--- config.mk ---
export PLATFORM = ihp-sg13g2
export DESIGN_NAME = cameralink_frame_gen
export DESIGN_NICKNAME = d
export VERILOG_FILES = /design/src/rtl/cameralink_frame_gen.sv
export SDC_FILE = /design/constraint.sdc
export NUM_CORES = 1
export LEC_CHECK = 0
export BUFFER_PORTS_ARGS = -buffer_cell sg13g2_buf_2
export CORE_MARGIN = 22
export CORE_UTILIZATION = 29
export CTS_CLUSTER_DIAMETER = 120
export CTS_CLUSTER_SIZE = 4
export DETAILED_ROUTE_END_ITERATION = 7
export HOLD_SLACK_MARGIN = 0.03
export SETUP_SLACK_MARGIN = 0.1
export SYNTH_ARGS = -nofsm -noshare
export SYNTH_HDL_FRONTEND = slang
export SYNTH_SLANG_ARGS = --single-unit
export TNS_END_PERCENT = 10
--- constraint.sdc ---
create_clock -name clock -period 3.2 [get_ports clock]
set_clock_uncertainty 0.15 [all_clocks]
set_input_delay 0.64 -clock clock [delete_from_list [all_inputs] [get_ports clock]]
set_output_delay 0.64 -clock clock [all_outputs]
set_load 0.02 [all_outputs]
--- src/rtl/cameralink_frame_gen.sv ---
// cameralink_frame_gen: CameraLink camera-side frame/line timing and RGB test-pattern generator.
// Optional macro CAMERALINK_PIXEL_GAP_EN: VCE toggles every clock within a line, so each line lasts 2*WIDTH clocks.
module cameralink_frame_gen #(
  parameter int WIDTH    = 16,
  parameter int HEIGHT   = 8,
  parameter int VSETUP   = 2,
  parameter int HBLANK   = 4,
  parameter int FGAP     = 3,
  parameter int FREE_RUN = 0
) (
  input  logic        clock,
  input  logic        reset,
  input  logic        cam_enable,
  input  logic        cam_request,
  output logic [26:0] data_o,
  output logic        busy,
  output logic [15:0] frame_count
);
  typedef enum logic [2:0] {IDLE, FSTART, LINE, HBLK, FEND} state_t;
  localparam logic [15:0] W1  = 16'(WIDTH - 1);
  localparam logic [15:0] H1  = 16'(HEIGHT - 1);
  localparam logic [15:0] VS1 = 16'(VSETUP - 1);
  localparam logic [15:0] HB1 = 16'(HBLANK - 1);
  localparam logic [15:0] FG1 = 16'(FGAP - 1);
  state_t      state_q, state_d;
  logic [15:0] x_q, x_d, y_q, y_d, cnt_q, cnt_d, fc_q, fc_d;
  logic [26:0] data_q, data_d;
  logic        req_q, pend_q, pend_d, ph_q, ph_d, busy_q;
  logic        edge_w, step, last_px, lvv, vce;
  always_comb begin
    edge_w = cam_request && !req_q;
`ifdef CAMERALINK_PIXEL_GAP_EN
    step = ph_q;
`else
    step = 1'b1;
`endif
    last_px = step && (x_q == W1);
    state_d = state_q;
    x_d = x_q;
    y_d = y_q;
    cnt_d = cnt_q + 16'd1;
    ph_d = 1'b0;
    fc_d = fc_q;
    pend_d = pend_q || (edge_w && state_q != IDLE);
    case (state_q)
      IDLE: begin
        cnt_d = '0;
        if (edge_w && cam_enable) state_d = FSTART;
      end
      FSTART: if (cnt_q == VS1) begin
        state_d = LINE;
        cnt_d = '0;
        x_d = '0;
        y_d = '0;
      end
      LINE: begin
        cnt_d = '0;
        ph_d = !ph_q;
        x_d = step ? x_q + 16'd1 : x_q;
        if (last_px) begin
          x_d = '0;
          ph_d = 1'b0;
          state_d = (y_q == H1) ? FEND : HBLK;
          y_d = (y_q == H1) ? '0 : y_q + 16'd1;
          fc_d = (y_q == H1) ? fc_q + 16'd1 : fc_q;
        end
      end
      HBLK: if (cnt_q == HB1) begin
        state_d = LINE;
        cnt_d = '0;
      end
      FEND: if (cnt_q == FG1) begin
        cnt_d = '0;
        pend_d = 1'b0;
        state_d = (pend_q || edge_w || (FREE_RUN != 0 && cam_enable)) ? FSTART : IDLE;
      end
      default: state_d = IDLE;
    endcase
    // losing enable mid-frame aborts everything, even a same-cycle trigger
    if (state_q != IDLE && !cam_enable) begin
      state_d = IDLE;
      pend_d = 1'b0;
      x_d = '0;
      y_d = '0;
      cnt_d = '0;
      ph_d = 1'b0;
      fc_d = fc_q;
    end
    lvv = state_d == LINE;
`ifdef CAMERALINK_PIXEL_GAP_EN
    vce = lvv && !ph_d;
`else
    vce = lvv;
`endif
    data_d = {state_d != IDLE && state_d != FEND, lvv, vce,
              lvv ? {fc_d[7:0], y_d[7:0], x_d[7:0]} : 24'd0};
  end
  always_ff @(posedge clock or posedge reset) begin
    if (reset) begin
      state_q <= IDLE;
      x_q <= '0;
      y_q <= '0;
      cnt_q <= '0;
      fc_q <= '0;
      data_q <= '0;
      req_q <= 1'b0;
      pend_q <= 1'b0;
      ph_q <= 1'b0;
      busy_q <= 1'b0;
    end else begin
      state_q <= state_d;
      x_q <= x_d;
      y_q <= y_d;
      cnt_q <= cnt_d;
      fc_q <= fc_d;
      data_q <= data_d;
      req_q <= cam_request;
      pend_q <= pend_d;
      ph_q <= ph_d;
      busy_q <= state_d != IDLE;
    end
  end
  assign data_o = data_q;
  assign busy = busy_q;
  assign frame_count = fc_q;
endmodule

==> results of run 1 <==
layout by cell type, fill, tap and decap left out, drive strengths merged, types with 5 or more instances in the layout:
master,instances
xnor2,20
a21oi,28
nor4,17
nand2,35
nor3,25
nand3,20
and3,7
xor2,18
o21ai,34
a21o,7
nor2,57
and4,8
dfrbpq,96
nor2b,5
nand4,22
buf,95
and2,24
inv,20
worst paths after layout:
check                                 from              end  slack, ps
max                              cnt_q[12]       data_o[18]       1150
min                        frame_count[12]  frame_count[12]        140
max reg2reg                      cnt_q[12]       data_o[18]       1150
min reg2reg                frame_count[12]  frame_count[12]        140
max in group asynchronous            reset         cnt_q[9]       1710
min in group asynchronous            reset         cnt_q[0]        530
metal layers:
| layer | GRT usage | up-vias |
|---|---|---|
| Metal5 | 0 | - |
| Metal1 | - | 1901 |
| Metal4 | 0.001032 | 0 |
| Metal3 | 0.07704 | 85 |
| Metal2 | 0.1091 | 1688 |
cell type report:
cell class	count	area, um2	area share
clock buffer	17	749.3	0.07754
inverter	20	114.3	0.01183
multi-input combinational	344	3446	0.3566
sequential	96	4703	0.4867
timing repair buffer	78	651.4	0.06741
registers in the layout, summed over array words and instances (netlist names):
name         flops
cnt_q           16
frame_count     16
pend_q           1
req_q            1
x_q             16
y_q             16
busy             1
state_q          3
data_o          26
cell families (layout without fill, tap and decap cells):
group,Yosys count,count (layout)
xor gates and xnor gates,38,38
AOI/OAI and AO/OA,72,72
muxes,1,1
DFF,96,96
and+or+nand+nor,233,233
buffers and inverters,55,115
critical path, delay by kind of cell, from the launching register on:
kind / cells / cell delay, ps
and+or+nand+nor: 5 / 1200
buffers and inverters: 2 / 250
DFF: 1 / 220
AOI/OAI and AO/OA: 1 / 130
report_power, final:
part           switching [mW]  total, mW  internal [mW]
sequential             0.0173       1.69           1.67
clock                   0.350       1.10          0.748
combinational           0.151      0.214         0.0627
stage by stage:
step           power [mW]  hold slack (ps)
6_report            2.999            139.0
5_1_grt             3.082            153.8
4_1_cts             3.015            142.1
3_5_place_dp        1.917            133.4
3_3_place_gp        1.911            119.6
2_1_floorplan       1.858            121.0
==> out/results.tsv, run 1 <==
metric	value	unit
cell leakage power	1273	nW
relative slew slack	0.8513	
Yosys reg bits	96	
hold buffers post-CTS	0	
layout cell share with drive strength beyond 1	0.1279	
Tmin final	2045	ps
num rows	45	
area leader, netlist	dfrbpq_1	
total negative slack	0	ps
TritonCTS Buffers	17	
final core area utilization	0.3306	
number of global-route vias before repair	3778	
PD cells	310.3	nW/um2
P&R area growth vs syn	12.17	%
GRT Residual Overflow	0	
worst-path fanout max	8	
DR iter-0 viols	160	
effective utilization at floorplan	0.2947	
Finished Layout Cells	555	
mux cell area share after synthesis	0.002106	
critical-path cell list	nor4_1 -> nand4_1 -> nor4_1 -> a21o_1 -> or4_1 -> inv_4 -> buf_1 -> and2_1	
Post-Place Cells	538	
top-area cell type share of the netlist area	0.5459	
n_diodes	0	
DP Area	8914	um2
pre-CTS WS	1172	ps
Routed WL per cell	28.29	um
crit-path max cell delay	390	ps
CP arrival	2080	ps
Setup WS post-layout	1155	ps
CTS clk-pin slew, worst paths	30	ps
Routed Metal4 length	472	um
Tap Count	0	
die width	216.4	um
Hold Crit Depth	1	
Crit path top cell by count	nor4_1	
crit end category	flop	
Syn Std Cell Area	8615	um2
CTS sink count	96	
post-synthesis simple-gate area fraction	0.2536	
xor/xnor share of the synthesized area	0.06403	
failing checks	fanout limit	
nets@finish	561	
H-tree depth	4	
Seq/Total Area, Yosys	0.5459	
fmax	0.4889	GHz
Worst-Margin Slew	372.9	ps
HP Class	reg2reg	
largest net degree at the start of global routing	17	
HPWL after DPL	12230	um
Main synth FF type	dfrbpq_1	
filler instances	1888	
Post-CTS Setup Repair Bufs	0	
Metal3 routed WL	7277	um
drt drc	0	
main combinational cell family by area after synthesis	simple AND/OR/NAND/NOR gates	
RSZ-0062 raised after global routing	false	
most common cell in the synthesized netlist	dfrbpq_1	
Compound-Gate Fraction of Synth Area	0.08024	
syn avg cell area	17.40	um2
Startpoint Class	flop	
maximum vdd drop	0.002266	V
top sig layer	Metal4	
Netlist cell types	32	
CTS tree	done	
clk buf depth	2	
IO buf count	47	
Placer Congestion	0.5248	
syn_nets	499	
die area	46810	um2
final setup fails	0	
ranking of synthesized cells by area	dfrbpq_1, nor2_1, o21ai_1, xnor2_1, xor2_1	
root buffer cell	buf_8	
max cap viols	0	
antenna-violating nets left	0	
ratio of final minimum period to clock period	0.6392	
first-pass GRT wire length	24970	um
WL Metal2	7953	um
post-CTS resize count	0	
CP Class	reg2reg	
final count of hold timing violations	0	
via density per instance	6.620	
worst skew pair latency	300	ps
Ports	48	
Final Cell Area	9663	um2
outcome	finished, violations left	
Commonest cells post-synth	dfrbpq_1, nor2_1, nand2_1, o21ai_1, a21oi_1	
initial antenna violation count	0	
Synth Warn #	1	
CP Data Required Time	3230	ps
worst r2r path cells	8	
total wire length	15700	um
final count of pins violating max slew	0	
die height	216.4	um
Pre-antenna DRT Iters	4	
CP max-delay cell	nand4_1	
placeable core region	29230	um2
vias	3674	
Post-Syn Instances	495	
pins over their fanout limit	1	
global-route usage over all layers	0.04591	
Note: power is estimated with default switching activity, not from simulation.
==> inputs of run 2 (changes only) <==
==> constraint.sdc (replaced) <==
create_clock -name clock -period 2.05 [get_ports clock]
set_clock_uncertainty 0.15 [all_clocks]
set_input_delay 0.41 -clock clock [delete_from_list [all_inputs] [get_ports clock]]
set_output_delay 0.41 -clock clock [all_outputs]
set_load 0.02 [all_outputs]
==> run 2 against run 1 <==
The run still ends with fanout limit unresolved. Global-route usage barely moved. Wire length rose by 0.15%. Maximum frequency rose by 10%. Combinational power rose by 64%.
==> out/results.tsv, run 2 (synthesized netlist as in run 1, its figures left out) <==
metric	value	unit
via density per instance	6.618	
CP arrival	1870	ps
Placer Congestion	0.5415	
Startpoint Class	flop	
DR iter-0 viols	163	
CP Class	reg2reg	
GRT Residual Overflow	0	
commonest non-fill, non-tap cell in the layout	dfrbpq_1	
CP Data Required Time	2060	ps
first-pass GRT wire length	25050	um
final setup fails	0	
initial antenna violation count	0	
ratio of final minimum period to clock period	0.9065	
fmax	0.5381	GHz
max cap viols	0	
Metal3 routed WL	7514	um
num rows	45	
Routed WL per cell	27.59	um
crit-path max cell delay	260	ps
P&R area growth vs syn	13.63	%
CP Depth	8	
die width	216.4	um
Ports	48	
CP endpoint	data_o[8]	
final count of hold timing violations	0	
root buffer cell	buf_8	
failing checks	fanout limit	
effective utilization at floorplan	0.2947	
Pre-antenna DRT Iters	4	
R2R setup slack	190	ps
die area	46810	um2
vias	3772	
CP max-delay cell	or4_1	
placeable core region	29230	um2
maximum vdd drop	0.005458	V
final count of pins violating max slew	0	
hold buffers post-CTS	0	
worst skew pair latency	310	ps
CP Buf/Inv Count	2	
HPWL after DPL	12060	um
Tmin final	1858	ps
largest net degree at the start of global routing	17	
IO buf count	47	
most frequent cells in the layout	dfrbpq_1, nor2_1, buf_2, buf_1	
total wire length	15730	um
CTS sink count	96	
nets@finish	576	
drt drc	0	
total power	4.686	mW
Tap Count	0	
delay-heaviest family, CP	simple AND/OR/NAND/NOR gates	
start point of the critical path	cnt_q[11]	
clk buf depth	2	
TritonCTS Buffers	17	
total negative slack	0	ps
PD cells	478.7	nW/um2
Worst-Margin Slew	366.5	ps
reg2reg start	cnt_q[11]	
die height	216.4	um
global-route usage over all layers	0.04641	
layout cell share with drive strength beyond 1	0.1298	
CTS clk-pin slew, worst paths	30	ps
r2r endpoint	data_o[8]	
worst r2r path cells	8	
worst-path fanout max	6	
pins over their fanout limit	1	
critical-path cell list	nor4_2 -> nand3_1 -> or3_1 -> a21o_1 -> or4_1 -> buf_1 -> buf_1 -> nor4_2	
H-tree depth	4	
HP Class	in2reg	
antenna-violating nets left	0	
number of global-route vias before repair	3848	
WL Metal2	7722	um
cell leakage power	1266	nW
crit end category	flop	
final core area utilization	0.3349	
Routed Metal4 length	488	um
outcome	finished, violations left	
filler instances	1881	
number of flip-flops under the largest register name	26	
relative slew slack	0.8538	
RSZ-0062 raised after global routing	true	
CTS tree	done	
n_diodes	0	
Hold Slack	61.19	ps
-- run 2: per-layer routing --
layer | vias to the layer above | share of wire | global-route usage
Metal5 | - | 0 | 0
Metal4 | 0 | 0.031 | 0.00009379
Metal3 | 90 | 0.48 | 0.07827
Metal2 | 1754 | 0.49 | 0.1107
Metal1 | 1928 | - | -
-- run 2: repair_timing --
item | CTS | global route
endpoints found under the setup margin | 0 | 10
resized for setup | 0 | 2
setup buffers | 0 | 2
-- run 2: final cells by class --
cell class,count,area [um2],share of cell area
multi-input cells,344,3460,0.3535
flip-flops and latches,96,4703,0.4804
inverters,20,116.1,0.01186
repair buffers,93,760.2,0.07766
clock buffers,17,749.3,0.07655
-- run 2: how the worst min path moves through the flow --
stage                    start  cells after the start  slack (ps)         endpoint
2_1_floorplan           pend_q                      2         120           pend_q
3_3_place_gp   frame_count[15]                      1         120  frame_count[15]
3_5_place_dp   frame_count[15]                      1         120  frame_count[15]
4_1_cts            cam_request                      1          40            req_q
5_1_grt            cam_request                      1          40            req_q
6_report           cam_request                      1          60            req_q
-- run 2: report_power, final --
| group | total, mW | internal, mW | switching, mW |
|---|---|---|---|
| clock network | 1.70 | 1.17 | 0.534 |
| registers | 2.63 | 2.60 | 0.0285 |
| logic | 0.350 | 0.104 | 0.246 |
| total | 4.69 | 3.88 | 0.808 |
-- run 2: through the flow --
stage | instance area (um2) | setup WS (ps) | cells
after CTS | 9760 | 172.4 | 568
after floorplan | 8617 | 400.8 | 495
after detailed placement | 9010 | 184.2 | 551
final | 9789 | 191.8 | 570
after global routing | 9789 | 97.03 | 570
after global placement | 9010 | 249.4 | 551
==> inputs of run 3 (changes only) <==
--- a/config.mk
+++ b/config.mk
@@ -6,12 +6,15 @@
 export NUM_CORES = 1
 export LEC_CHECK = 0
 export BUFFER_PORTS_ARGS = -buffer_cell sg13g2_buf_2
+export CELL_PAD_IN_SITES_DETAIL_PLACEMENT = 0
+export CELL_PAD_IN_SITES_GLOBAL_PLACEMENT = 1
 export CORE_MARGIN = 22
 export CORE_UTILIZATION = 29
 export CTS_CLUSTER_DIAMETER = 120
 export CTS_CLUSTER_SIZE = 4
 export DETAILED_ROUTE_END_ITERATION = 7
 export HOLD_SLACK_MARGIN = 0.03
+export PLACE_DENSITY_LB_ADDON = 0.1
 export SETUP_SLACK_MARGIN = 0.1
 export SYNTH_ARGS = -nofsm -noshare
 export SYNTH_HDL_FRONTEND = slang
==> run 3 against run 2 <==
The flow still finishes with violations (fanout limit). Cell count up 1.8%. Count of clock-buffer cells in the layout unchanged. Worst hold slack gained 77 ps. Maximum frequency is 0.15% lower. Core utilization rose by 0.32 points. Sequential cell count unchanged. Via count is 1.8% lower. Largest power group unchanged. Highest routed layer unchanged.
==> out/results.tsv, run 3 (synthesized netlist as in run 1, its figures left out) <==
metric	value	unit
outcome	finished, violations left	
Tap Count	0	
R2R setup slack	190	ps
Sw Share	0.1808	
hold_sp	pend_q	
PD cells	479.9	nW/um2
cell leakage power	1258	nW
global-route usage over all layers	0.05133	
Pre-antenna DRT Iters	4	
worst skew pair latency	300	ps
root buffer cell	buf_8	
CTS clk-pin slew, worst paths	30	ps
largest net degree at the start of global routing	17	
maximum vdd drop	0.01671	V
ratio of final minimum period to clock period	0.9078	
most frequent cells in the layout	dfrbpq_1, nor2_1, buf_2, buf_1	
first-pass GRT wire length	26830	um
n_diodes	0	
total power	4.743	mW
antenna-violating nets left	0	
r2r endpoint	data_o[21]	
via density per instance	6.388	
num rows	45	
Worst-Margin Slew	311.5	ps
CTS tree	done	
hold path endpoint	pend_q	
RSZ-0062 raised after global routing	true	
GRT Residual Overflow	0	
IO buf count	47	
clock share of power	0.365	
placeable core region	29230	um2
P&R area growth vs syn	14.72	%
Placer Congestion	0.5186	
worst-path fanout max	8	
number of global-route vias before repair	3910	
CP Data Required Time	2090	ps
pins over their fanout limit	1	
die height	216.4	um
worst r2r path cells	8	
vias	3705	
relative slew slack	0.8758	
max cap viols	0	
HP Class	reg2reg	
Routed WL per cell	30.09	um
failing checks	fanout limit	
drt drc	0	
crit end category	flop	
final count of pins violating max slew	0	
final core area utilization	0.3381	
H-tree depth	4	
Seq pwr share	0.555	
TritonCTS Buffers	17	
final setup fails	0	
reg2reg start	x_q[13]	
commonest non-fill, non-tap cell in the layout	dfrbpq_1	
Hold Crit Depth	2	
die width	216.4	um
NetSw	857.5	uW
Post-CTS Setup Repair Bufs	0	
nets@finish	586	
CP arrival	1900	ps
initial antenna violation count	0	
DR iter-0 viols	136	
number of flip-flops under the largest register name	26	
effective utilization at floorplan	0.2947	
CP Class	reg2reg	
Tmin final	1861	ps
total wire length	17450	um
layout cell share with drive strength beyond 1	0.1397	
fmax	0.5374	GHz
Pint	3.884	mW
combinational share of power	0.080	
die area	46810	um2
final count of hold timing violations	0	
clk buf depth	2	
Ports	48	
HPWL after DPL	13410	um
Startpoint Class	flop	
total negative slack	0	ps
CTS sink count	96	
## run 3: cell count changes in the layout (fill, tap and decap cells not counted), sizes merged
cell	delta
dlygate4sd3	+1
buf	+9
## run 3: area by class of cell
cell class,instances,area (um2)
timing repair buffer,103,854.6
sequential,96,4703
inverter,20,116.1
multi-input combinational,344,3460
clock buffer,17,749.3
fill,1902,19350
## run 3: how the worst max path moves through the flow
stage	startpoint	cells after the start	slack, ps	to
after floorplan	cam_enable	8	400	frame_count[15]
after global placement	cam_enable	7	150	frame_count[10]
after detailed placement	cnt_q[4]	7	130	data_o[8]
after CTS	cnt_q[4]	7	120	data_o[8]
after global routing	x_q[9]	8	80	data_o[19]
final	x_q[13]	8	190	data_o[21]
## run 3: power by group through the flow
| stage | registers, mW | clock network [mW] | logic, mW |
|---|---|---|---|
| final | 2.63 | 1.73 | 0.378 |
| after global routing | 2.64 | 1.85 | 0.426 |
| after CTS | 2.63 | 1.77 | 0.385 |
| after detailed placement | 2.66 | 0 | 0.383 |
| after global placement | 2.66 | 0 | 0.383 |
| after floorplan | 2.66 | 0 | 0.238 |
## run 3: worst max-delay path: stages (launching register included)
cell and delay, ps:
dfrbpq_1 230, nor4_2 230, and3_1 230, nand4_1 160, a221oi_1 210, or4_1 250, inv_4 90, buf_2 120
and2_1 80
## run 3: what timing repair did
item / CTS / global route
hold buffers: 0 / 1
endpoints found under the setup margin: 0 / 20
endpoints found under the hold margin: 0 / 1
gates resized for setup: 0 / 3
## run 3: per-layer routing
layer   track usage  routed length (um)  part of all wire  up-vias
Metal2       0.1187                8530              0.49     1702
Metal3      0.08919                8505              0.49       55
Metal5            0                   0                 0        -
Metal4    0.0003752                 414             0.024        0
Metal1            -                   -                 -     1948
## run 3: stage by stage
| stage | hold WS, ps | setup slack (ps) | cells | area, um2 |
|---|---|---|---|---|
| 2_1_floorplan | 121.0 | 400.8 | 495 | 8617 |
| 3_3_place_gp | 131.4 | 146.3 | 562 | 9101 |
| 3_5_place_dp | 134.1 | 133.1 | 562 | 9101 |
| 4_1_cts | 36.30 | 116.7 | 579 | 9850 |
| 5_1_grt | 154.7 | 83.26 | 580 | 9883 |
| 6_report | 138.2 | 189.0 | 580 | 9883 |
